$ cat src/rtl/kv_cmd_pkg.sv
// Shared opcodes, status codes, FSM state and operand-count helper for the
// key-value command sequencer.
package kv_cmd_pkg;

  localparam logic [7:0] OP_PAD      = 8'h00;
  localparam logic [7:0] OP_SET      = 8'h01;
  localparam logic [7:0] OP_GET      = 8'h02;
  localparam logic [7:0] OP_TRANSFER = 8'h03;

  localparam logic [1:0] CMD_NONE     = 2'd0;
  localparam logic [1:0] CMD_SET      = 2'd1;
  localparam logic [1:0] CMD_GET      = 2'd2;
  localparam logic [1:0] CMD_TRANSFER = 2'd3;

  localparam logic [7:0] ST_OK       = 8'h00;
  localparam logic [7:0] ST_EXEC_ERR = 8'h10;
  localparam logic [7:0] ST_BAD_OP   = 8'hE0;
  localparam logic [7:0] ST_TIMEOUT  = 8'hE1;

  typedef enum logic [2:0] {
    S_IDLE,
    S_OPERANDS,
    S_ISSUE,
    S_WAIT_DONE,
    S_RESPOND
  } state_e;

  // Zero marks an opcode that is not recognised.
  function automatic logic [2:0] opnd_count(input logic [7:0] op);
    case (op)
      OP_SET:      return 3'd3;
      OP_GET:      return 3'd1;
      OP_TRANSFER: return 3'd4;
      default:     return 3'd0;
    endcase
  endfunction

endpackage

$ cat src/rtl/kv_rsp_serializer.sv
// Loads a status byte plus optional 16-bit data and shifts them out MSB-first
// on a valid/ready byte interface; last_o flags the final byte handshake.
module kv_rsp_serializer (
  input  logic        clk,
  input  logic        rst_n,
  input  logic        ld_i,
  input  logic [7:0]  ld_status_i,
  input  logic        ld_has_data_i,
  input  logic [15:0] ld_data_i,
  output logic        rsp_valid_o,
  input  logic        rsp_ready_i,
  output logic [7:0]  rsp_byte_o,
  output logic        last_o
);

  logic [23:0] sh_q;
  logic [1:0]  rem_q;
  logic        vld_q;

  always_ff @(posedge clk or negedge rst_n) begin
    if (!rst_n) begin
      sh_q  <= '0;
      rem_q <= '0;
      vld_q <= 1'b0;
    end else if (ld_i) begin
      sh_q  <= {ld_status_i, ld_data_i};
      rem_q <= ld_has_data_i ? 2'd3 : 2'd1;
      vld_q <= 1'b1;
    end else if (vld_q && rsp_ready_i) begin
      sh_q  <= {sh_q[15:0], 8'h00};
      rem_q <= rem_q - 2'd1;
      vld_q <= (rem_q != 2'd1);
    end
  end

  assign rsp_valid_o = vld_q;
  assign rsp_byte_o  = sh_q[23:16];
  assign last_o      = vld_q && rsp_ready_i && (rem_q == 2'd1);

endmodule

$ cat src/rtl/kv_cmd_sequencer.sv
// Byte-stream front end for SET/GET/TRANSFER: decode, issue one command, wait
// for completion, stream status/result. Optional stall timeout: KV_CMD_TIMEOUT_EN.
module kv_cmd_sequencer
  import kv_cmd_pkg::*;
#(
  parameter int KEY_W          = 8,
  parameter int VAL_W          = 16,
  parameter int TIMEOUT_CYCLES = 1024
) (
  input  logic             clk,
  input  logic             rst_n,
  input  logic [7:0]       in_byte_i,
  input  logic             in_valid_i,
  output logic             in_ready_o,
  output logic             cmd_valid_o,
  input  logic             cmd_ready_i,
  output logic [1:0]       cmd_op_o,
  output logic [KEY_W-1:0] cmd_key_a_o,
  output logic [KEY_W-1:0] cmd_key_b_o,
  output logic [VAL_W-1:0] cmd_value_o,
  input  logic             exec_done_i,
  input  logic [1:0]       exec_status_i,
  input  logic [VAL_W-1:0] exec_rdata_i,
  output logic             rsp_valid_o,
  input  logic             rsp_ready_i,
  output logic [7:0]       rsp_byte_o,
  output logic             busy_o
);

  state_e           state_q;
  logic             in_ready_q, busy_q, cmd_valid_q;
  logic [1:0]       op_q;
  logic [2:0]       cnt_q;
  logic [23:0]      opnd_q;
  logic [KEY_W-1:0] key_a_q, key_b_q;
  logic [VAL_W-1:0] value_q;

  logic        accept;
  logic [31:0] frame;
  logic        ser_ld, ser_has_data, ser_last;
  logic [7:0]  ser_status;

  assign accept = in_valid_i && in_ready_q;
  // Earlier operand bytes plus the byte being accepted now.
  assign frame  = {opnd_q, in_byte_i};

`ifdef KV_CMD_TIMEOUT_EN
  localparam int TW = $clog2(TIMEOUT_CYCLES + 1);
  logic [TW-1:0] tmo_q;
  logic          tmo_hit;

  assign tmo_hit = (tmo_q == TW'(TIMEOUT_CYCLES - 1));

  always_ff @(posedge clk or negedge rst_n) begin
    if (!rst_n)                             tmo_q <= '0;
    else if (state_q != S_OPERANDS || accept) tmo_q <= '0;
    else                                    tmo_q <= tmo_q + 1'b1;
  end
`endif

  // Response load strobe; the FSM enters RESPOND on the same edge.
  always_comb begin
    ser_ld       = 1'b0;
    ser_status   = ST_OK;
    ser_has_data = 1'b0;
    case (state_q)
      S_IDLE: begin
        if (accept && in_byte_i != OP_PAD && opnd_count(in_byte_i) == 3'd0) begin
          ser_ld     = 1'b1;
          ser_status = ST_BAD_OP;
        end
      end
      S_OPERANDS: begin
`ifdef KV_CMD_TIMEOUT_EN
        if (!accept && tmo_hit) begin
          ser_ld     = 1'b1;
          ser_status = ST_TIMEOUT;
        end
`endif
      end
      S_WAIT_DONE: begin
        if (exec_done_i) begin
          ser_ld       = 1'b1;
          ser_status   = (exec_status_i == 2'd0) ? ST_OK : (ST_EXEC_ERR | {6'b0, exec_status_i});
          ser_has_data = (op_q == CMD_GET) && (exec_status_i == 2'd0);
        end
      end
      default: ;
    endcase
  end

  always_ff @(posedge clk or negedge rst_n) begin
    if (!rst_n) begin
      state_q     <= S_IDLE;
      in_ready_q  <= 1'b0;
      busy_q      <= 1'b0;
      cmd_valid_q <= 1'b0;
      op_q        <= CMD_NONE;
      cnt_q       <= '0;
      opnd_q      <= '0;
      key_a_q     <= '0;
      key_b_q     <= '0;
      value_q     <= '0;
    end else begin
      case (state_q)
        S_IDLE: begin
          in_ready_q <= 1'b1;
          if (ser_ld) begin
            state_q    <= S_RESPOND;
            in_ready_q <= 1'b0;
            busy_q     <= 1'b1;
          end else if (accept && in_byte_i != OP_PAD) begin
            op_q    <= in_byte_i[1:0];
            cnt_q   <= opnd_count(in_byte_i);
            opnd_q  <= '0;
            state_q <= S_OPERANDS;
            busy_q  <= 1'b1;
          end
        end
        S_OPERANDS: begin
          if (ser_ld) begin
            state_q    <= S_RESPOND;
            in_ready_q <= 1'b0;
          end else if (accept) begin
            opnd_q <= frame[23:0];
            cnt_q  <= cnt_q - 3'd1;
            if (cnt_q == 3'd1) begin
              state_q     <= S_ISSUE;
              in_ready_q  <= 1'b0;
              cmd_valid_q <= 1'b1;
              case (op_q)
                CMD_SET: begin
                  key_a_q <= KEY_W'(frame[23:16]);
                  key_b_q <= '0;
                  value_q <= VAL_W'(frame[15:0]);
                end
                CMD_GET: begin
                  key_a_q <= KEY_W'(frame[7:0]);
                  key_b_q <= '0;
                  value_q <= '0;
                end
                default: begin
                  key_a_q <= KEY_W'(frame[31:24]);
                  key_b_q <= KEY_W'(frame[23:16]);
                  value_q <= VAL_W'(frame[15:0]);
                end
              endcase
            end
          end
        end
        S_ISSUE: begin
          if (cmd_ready_i) begin
            cmd_valid_q <= 1'b0;
            state_q     <= S_WAIT_DONE;
          end
        end
        S_WAIT_DONE: begin
          if (ser_ld) state_q <= S_RESPOND;
        end
        S_RESPOND: begin
          if (ser_last) begin
            state_q    <= S_IDLE;
            in_ready_q <= 1'b1;
            busy_q     <= 1'b0;
          end
        end
        default: state_q <= S_IDLE;
      endcase
    end
  end

  kv_rsp_serializer u_rsp (
    .clk          (clk),
    .rst_n        (rst_n),
    .ld_i         (ser_ld),
    .ld_status_i  (ser_status),
    .ld_has_data_i(ser_has_data),
    .ld_data_i    (16'(exec_rdata_i)),
    .rsp_valid_o  (rsp_valid_o),
    .rsp_ready_i  (rsp_ready_i),
    .rsp_byte_o   (rsp_byte_o),
    .last_o       (ser_last)
  );

  assign in_ready_o  = in_ready_q;
  assign busy_o      = busy_q;
  assign cmd_valid_o = cmd_valid_q;
  assign cmd_op_o    = op_q;
  assign cmd_key_a_o = key_a_q;
  assign cmd_key_b_o = key_b_q;
  assign cmd_value_o = value_q;

endmodule

$ cat config.mk
export PLATFORM = ihp-sg13g2
export DESIGN_NAME = kv_cmd_sequencer
export DESIGN_NICKNAME = d
export VERILOG_FILES = /design/src/rtl/kv_cmd_pkg.sv /design/src/rtl/kv_rsp_serializer.sv /design/src/rtl/kv_cmd_sequencer.sv
export SDC_FILE = /design/constraint.sdc
export NUM_CORES = 1
export LEC_CHECK = 0
export BUFFER_PORTS_ARGS = -buffer_cell sg13g2_buf_2
export CORE_UTILIZATION = 55
export DETAILED_ROUTE_END_ITERATION = 10
export GPL_TIMING_DRIVEN = 0
export PLACE_DENSITY = 0.88
export RECOVER_POWER = 25
export SYNTH_ARGS = -nofsm -noshare
export SYNTH_HDL_FRONTEND = slang
export SYNTH_HIERARCHICAL = 1
export SYNTH_SLANG_ARGS = --single-unit
$ cat constraint.sdc
create_clock -name clk -period 1.5 [get_ports clk]
set_input_delay 0.3 -clock clk [delete_from_list [all_inputs] [get_ports clk]]
set_output_delay 0.3 -clock clk [all_outputs]
set_load 0.02 [all_outputs]
==> results.toml, run 1 <==
[run_status]
outcome = "finished with violations"
violations = "fanout limit"

[synth]
synth_area_leaders = "dfrbpq_1, nand2_1, o21ai_1"
synth_ff_type = "dfrbpq_1"
ys_seq_area_share_pct = 53.3
synth_common_cells = "nand2_1, dfrbpq_1, o21ai_1, mux2_1"
synth_cell_types = 33
synth-seq-cells = 94
yosysWarnings = 4
yosysTopAreaCellShare_pct = 53.3
synth_area_sq_mm = 0.00864
synth_top_area_cell = "dfrbpq_1"
yosysMostFrequentCell = "nand2_1"
syn_avg_cell_area_sq_um = 17.6
syn_inst = 492

[power_and_ir_drop]
powerDensity_mw_per_mm2 = 800
p_leak_nw = 378
combPwrFrac_pct = 28.4
internal_power_mw = 6.28
max-vdd-ir-drop_v = 0.0168
seqPwrFrac_pct = 54.7
power_frac_clock_pct = 16.9
switching_power_mw = 2.05
swShare_pct = 24.7

[clock_tree]
cts_sinks = 94
clkSlewWorstSetupHoldPaths_ps = 40
cts_made_buffers = 17
clkLatencyLatePin_ps = 340
htree_levels = 4
cts_buffer_depth = 2
root_buffer = "buf_4"
cts_tree = "built"

[placement]
port_buffers = 76
dp_slack_ps = -492
placed_cells = 616
dpl_cell_area_sq_mm = 0.00968
dp_hpwl_mm = 14.0
globalplace.congestion = 0.470

[setup_path]
critPathMaxFanout = 8
cp.arrival_ps = 1630
reg2reg_depth = 11
end_kind = "flip-flop"
crit_required_ps = 1700
crit-reg2reg-capture = "u_rsp/sh_q[4]"
worstReg2RegStart = "state_q[1]"
rrSetupSlack_ps = 70
worstSetupStartpointType = "flip-flop"
path_class = "reg2reg"

[floorplan]
die_y_microns = 160
start_util_pct = 57.2
nWellTaps = 0
dieArea_sq_mm = 0.0257
ios = 78
core_area_sq_mm = 0.0151
fp.dieW_microns = 160
placementRows = 32

[global_route]
overflow = 0
grt_pass1_vias = 4142
antenna_found_initial = 0
grt_pass1_wl_mm = 28.7
track_usage_pct = 9.82
grt_max_degree = 17

[routing]
wl_per_cell_microns = 29.3
vias = 4264
drt-pass1-iter-count = 5
viasPerCell = 6.55
drt_iter0_drc = 306
drc = 0
metal2_length_mm = 9.97
routed-wl-metal4_mm = 1.36
final_antenna_net_count = 0
routed-wl-metal3_mm = 7.72
wirelength_mm = 19.1

[sta]
max_freq_mhz = 697
final-hold-violation-count = 0
skew_ps = 3.95
finalMaxSlewViolations = 0
drv_fanout = 1
setup_viol = 0
worst_pin_slew_ps = 393
slew-limit-headroom_pct = 84.3
rsz0062_at_grt = "true"
fin_crit_sh_pct = 95.6
period_needed_ps = 1430
timing.final.ws_setup_ps = 65.7

[finish]
final_nets = 683
layout-drive-gt1-share_pct = 24.9
num_antenna_cells = 0
final_cell_count_no_fill = 651
final_area_sq_mm = 0.0104
syn_to_final_growth_pct = 20.5

[hold_path]
hold_path_depth = 3
min_from = "exec_rdata_i[3]"
whs_endpoint = "u_rsp/sh_q[3]"
hold_class = "in2reg"

[run]
cap_violations = 0
[final cells by class]
class	count	area (sq um)
Sequential cell	94	4610
Buffer	42	639
Inverter	5	41.7
Multi-Input combinational cell	350	3410
Tie cell	2	14.5
Fill cell	655	4680
Clock inverter	2	10.9
Clock buffer	17	392
Timing Repair Buffer	139	1300
[flip-flops by register name, summed over array words and instances (netlist names)]
name,cells
cmd_op_o,2
u_rsp/rem_q,2
cmd_value_o,16
u_rsp/rsp_valid_o,1
cmd_key_a_o,8
busy_o,1
cnt_q,3
opnd_q,24
cmd_key_b_o,8
state_q,3
u_rsp/sh_q,24
in_ready_o,1
cmd_valid_o,1
[cells by family (layout without fill, tap and decap cells)]
kind of cell,Yosys count,in the layout,share of synthesized area (%)
compound gates,97,97,10.5
xor+xnor,3,3,0.504
buf+inv,47,205,7.43
flops,94,94,53.3
mux,41,41,8.78
other cells,1,2,0.0840
simple gates,209,209,19.4
[metal layers]
layer   vias up  track usage (%)  part of all wire (%)
Metal1     2039                -                     -
Metal2     1985             26.2                    52
Metal3      237             14.1                    41
Metal4        3            0.511                   7.1
Metal5        -                0                 0.073
[power by group through the flow]
stage | registers, mW | clock network, mW | logic, mW
after detailed placement | 4.58 | 0 | 2.08
after floorplan | 4.59 | 0 | 1.36
after CTS | 4.55 | 1.42 | 2.18
after global routing | 4.60 | 1.52 | 2.55
final | 4.56 | 1.41 | 2.37
after global placement | 4.55 | 0 | 1.92
[stage by stage]
stage          setup TNS (ps)  total power [mW]  util [%]  hold WS, ps
2_1_floorplan               0              5.96         -          272
3_3_place_gp           -16730              6.47      61.9          271
3_5_place_dp           -19300              6.66      64.1          276
4_1_cts                     0              8.15      67.6          112
5_1_grt                 -53.4              8.66      69.0          110
6_report                    0              8.33      69.0          128
[placed cells by master, fill, tap and decap left out, types with 14 or more instances in the layout]
cell type	netlist	layout
o21ai_1	82	82
buf_4	8	14
nand2b_1	14	14
nand2_1	141	140
buf_1	14	56
buf_2	9	97
dfrbpq_1	94	93
buf_8	9	26
mux2_1	33	33
nor2_1	14	14
[timing repair]
item | in CTS | in global routing
hold buffers | 0 | 0
hold endpoints to repair | 0 | 0
setup buffers | 7 | 9
pin swaps | 7 | 3
resized for setup | 21 | 23
setup endpoints to repair | 83 | 70
[critical path, stage by stage, from the launching register on]
cell	delay, ps
dfrbpq_1	180
buf_4	80
buf_4	90
or2_1	140
nor3_2	110
and2_2	140
nand2b_1	90
buf_8	110
buf_2	80
buf_4	120
nand2_1	80
o21ai_1	60
[worst max path at each step]
stage                 startpoint  slack [ps]        endpoint  cells past startpoint
6_report              state_q[1]          70   u_rsp/sh_q[4]                     11
5_1_grt        u_rsp/rsp_valid_o         -50      state_q[0]                     12
4_1_cts        u_rsp/rsp_valid_o        0.07      state_q[0]                     11
3_5_place_dp         rsp_ready_i        -490      state_q[0]                     12
3_3_place_gp               rst_n        -170  u_rsp/sh_q[18]                      1
2_1_floorplan         in_ready_o         160  u_rsp/sh_q[23]                      7
(Power assumes the default switching activity.)
==> run 2: changes to the inputs <==
Settings changed: CORE_MARGIN from default to 18, PLACE_DENSITY 0.88 to 0.89, SYNTH_HIERARCHICAL 1 to default.
==> results.toml, run 2 <==
[setup_path]
reg2reg_depth = 12
crit_required_ps = 1690
critPathTopFamily = "buffers and inverters"
cp.depth = 12
startpoint = "state_q[1]"
worstReg2RegStart = "state_q[1]"
slowest_stage = "dfrbpq_1"
worstSetupStartpointType = "flip-flop"
end_kind = "flip-flop"
critPathBufInv = 8
rrSetupSlack_ps = 80
cp-endpoint = "cmd_value_o[9]"
path_class = "reg2reg"
crit-reg2reg-capture = "cmd_value_o[9]"
crit_top_cell = "buf_4"
path_cells = "buf_1 > buf_4 > nor2b_1 > buf_2 > buf_8 > nand2_2 > buf_4 > buf_4 > buf_2 > buf_8 > nand2_1 > o21ai_1"
critPathMaxFanout = 8
cp.arrival_ps = 1610
cp_slowest_stage_delay_ps = 180

[global_route]
grt_max_degree = 17
grt_pass1_vias = 4044
overflow = 0
track_usage_pct = 10.1
grt_pass1_wl_mm = 28.1
antenna_found_initial = 0

[finish]
syn_to_final_growth_pct = 19.1
mostFrequentLayoutCells = "nand2_1, buf_2, dfrbpq_1"
final_common_cell = "nand2_1"
layout-drive-gt1-share_pct = 21.2
final_area_sq_mm = 0.00969
final_nets = 650
final_cell_count_no_fill = 618
fillers = 637
final_util_pct = 68.4
num_antenna_cells = 0
multi_input_area_sq_mm = 0.00311
regArea_sq_mm = 0.00461

[power_and_ir_drop]
internal_power_mw = 5.33
powerDensity_mw_per_mm2 = 695
power.total_mw = 6.74
switching_power_mw = 1.41
combPwrFrac_pct = 18.4
power_frac_clock_pct = 21.0
seqPwrFrac_pct = 60.6
p_leak_nw = 349
max-vdd-ir-drop_v = 0.00793
swShare_pct = 20.9

[hold_path]
hold_class = "in2reg"
hold_path_depth = 3

[sta]
setup_tns_ps = 0
final-hold-violation-count = 0
period_needed_ps = 1420
skew_ps = 4.21
max_freq_mhz = 703
drv_fanout = 1
fin_hold_ws_ps = 140
timing.final.ws_setup_ps = 77.1
fin_crit_sh_pct = 94.9
setup_viol = 0
worst_pin_slew_ps = 471
slew-limit-headroom_pct = 81.2
finalMaxSlewViolations = 0

[synth]
synth_cell_types = 31
synth-seq-cells = 94
syn_avg_cell_area_sq_um = 17.2
synth_area_sq_mm = 0.00813
yosysTopAreaCellShare_pct = 56.6
synth_common_cells = "nand2_1, dfrbpq_1, o21ai_1, mux2_1, buf_1"
synth_top_area_cell = "dfrbpq_1"
syn_inst = 474
synth_area_leaders = "dfrbpq_1, nand2_1, o21ai_1"
yosysWarnings = 1
syn_nets = 506
synth_ff_type = "dfrbpq_1"
ys_seq_area_share_pct = 56.6
yosysMostFrequentCell = "nand2_1"

[routing]
viasPerCell = 6.64
drc = 0
wirelength_mm = 18.5
wl_per_cell_microns = 30.0
drt_iter0_drc = 348
vias = 4102
drt-pass1-iter-count = 5
final_antenna_net_count = 0

[floorplan]
fp.dieW_microns = 158
nWellTaps = 0
ios = 78
core_area_sq_mm = 0.0142
dieArea_sq_mm = 0.0248
start_util_pct = 57.4
placementRows = 31
die_y_microns = 158

[clock_tree]
holdBufCountCts = 0
cts_buffer_depth = 2
cts_made_buffers = 17
cts_tree = "built"
clkLatencyLatePin_ps = 330
root_buffer = "buf_4"
clkSlewWorstSetupHoldPaths_ps = 40
cts_sinks = 94
htree_levels = 4

[placement]
dp_slack_ps = -383
port_buffers = 77
dpl_cell_area_sq_mm = 0.00915
globalplace.congestion = 0.513
placed_cells = 595
dp_hpwl_mm = 14.1

[run_status]
outcome = "finished with violations"
violations = "fanout limit"

[run]
cap_violations = 0
## run 2: cell families (layout without fill, tap and decap cells)
family / count (synthesis) / after routing / share of synthesized area, %
and+or+nand+nor: 188 / 188 / 18.7
DFF: 94 / 94 / 56.6
xor gates and xnor gates: 2 / 2 / 0.357
muxes: 30 / 30 / 6.69
AOI/OAI and AO/OA: 106 / 106 / 12.4
buffers and inverters: 54 / 198 / 5.27
## run 2: layout make-up
class,count,area share (%)
flip-flops and latches,94,47.5
multi-input cells,326,32.1
repair buffers,125,11.7
clock buffers,17,4.04
plain buffers,38,3.58
inverters,16,0.899
clock inverters,2,0.112
## run 2: layer usage
layer | global-route usage [%] | up-vias | wire length (microns)
Metal2 | 25.7 | 1854 | 9240
Metal4 | 0.572 | 4 | 1510
Metal5 | 0 | - | 14
Metal3 | 15.3 | 287 | 7770
Metal1 | - | 1957 | -
## run 2: power groups by stage
stage	Clock, mW	Combinational [mW]	Sequential [mW]
3_5_place_dp	0	1.18	4.11
2_1_floorplan	0	0.762	4.09
5_1_grt	1.50	1.34	4.11
4_1_cts	1.42	1.21	4.08
6_report	1.42	1.24	4.08
3_3_place_gp	0	1.09	4.10
## run 2: what timing repair did
item	4_1_cts	5_1_grt
endpoints found under the setup margin	39	44
resized for setup	12	16
pin swaps	0	3
setup buffers	3	1
## run 2: worst min path at each step
stage / startpoint / to / slack (ps)
floorplan: u_rsp.sh_q[20] / u_rsp.sh_q[20] / 260
global placement: u_rsp.sh_q[20] / u_rsp.sh_q[20] / 270
detailed placement: cmd_key_a_o[3] / cmd_key_a_o[3] / 270
CTS: exec_rdata_i[7] / u_rsp.sh_q[7] / 120
global route: exec_rdata_i[5] / u_rsp.sh_q[5] / 120
finish: exec_rdata_i[7] / u_rsp.sh_q[7] / 140
## run 2: worst min-delay path: stages
cell and delay [ps]:
buf_2 60, inv_1 30, o21ai_1 50
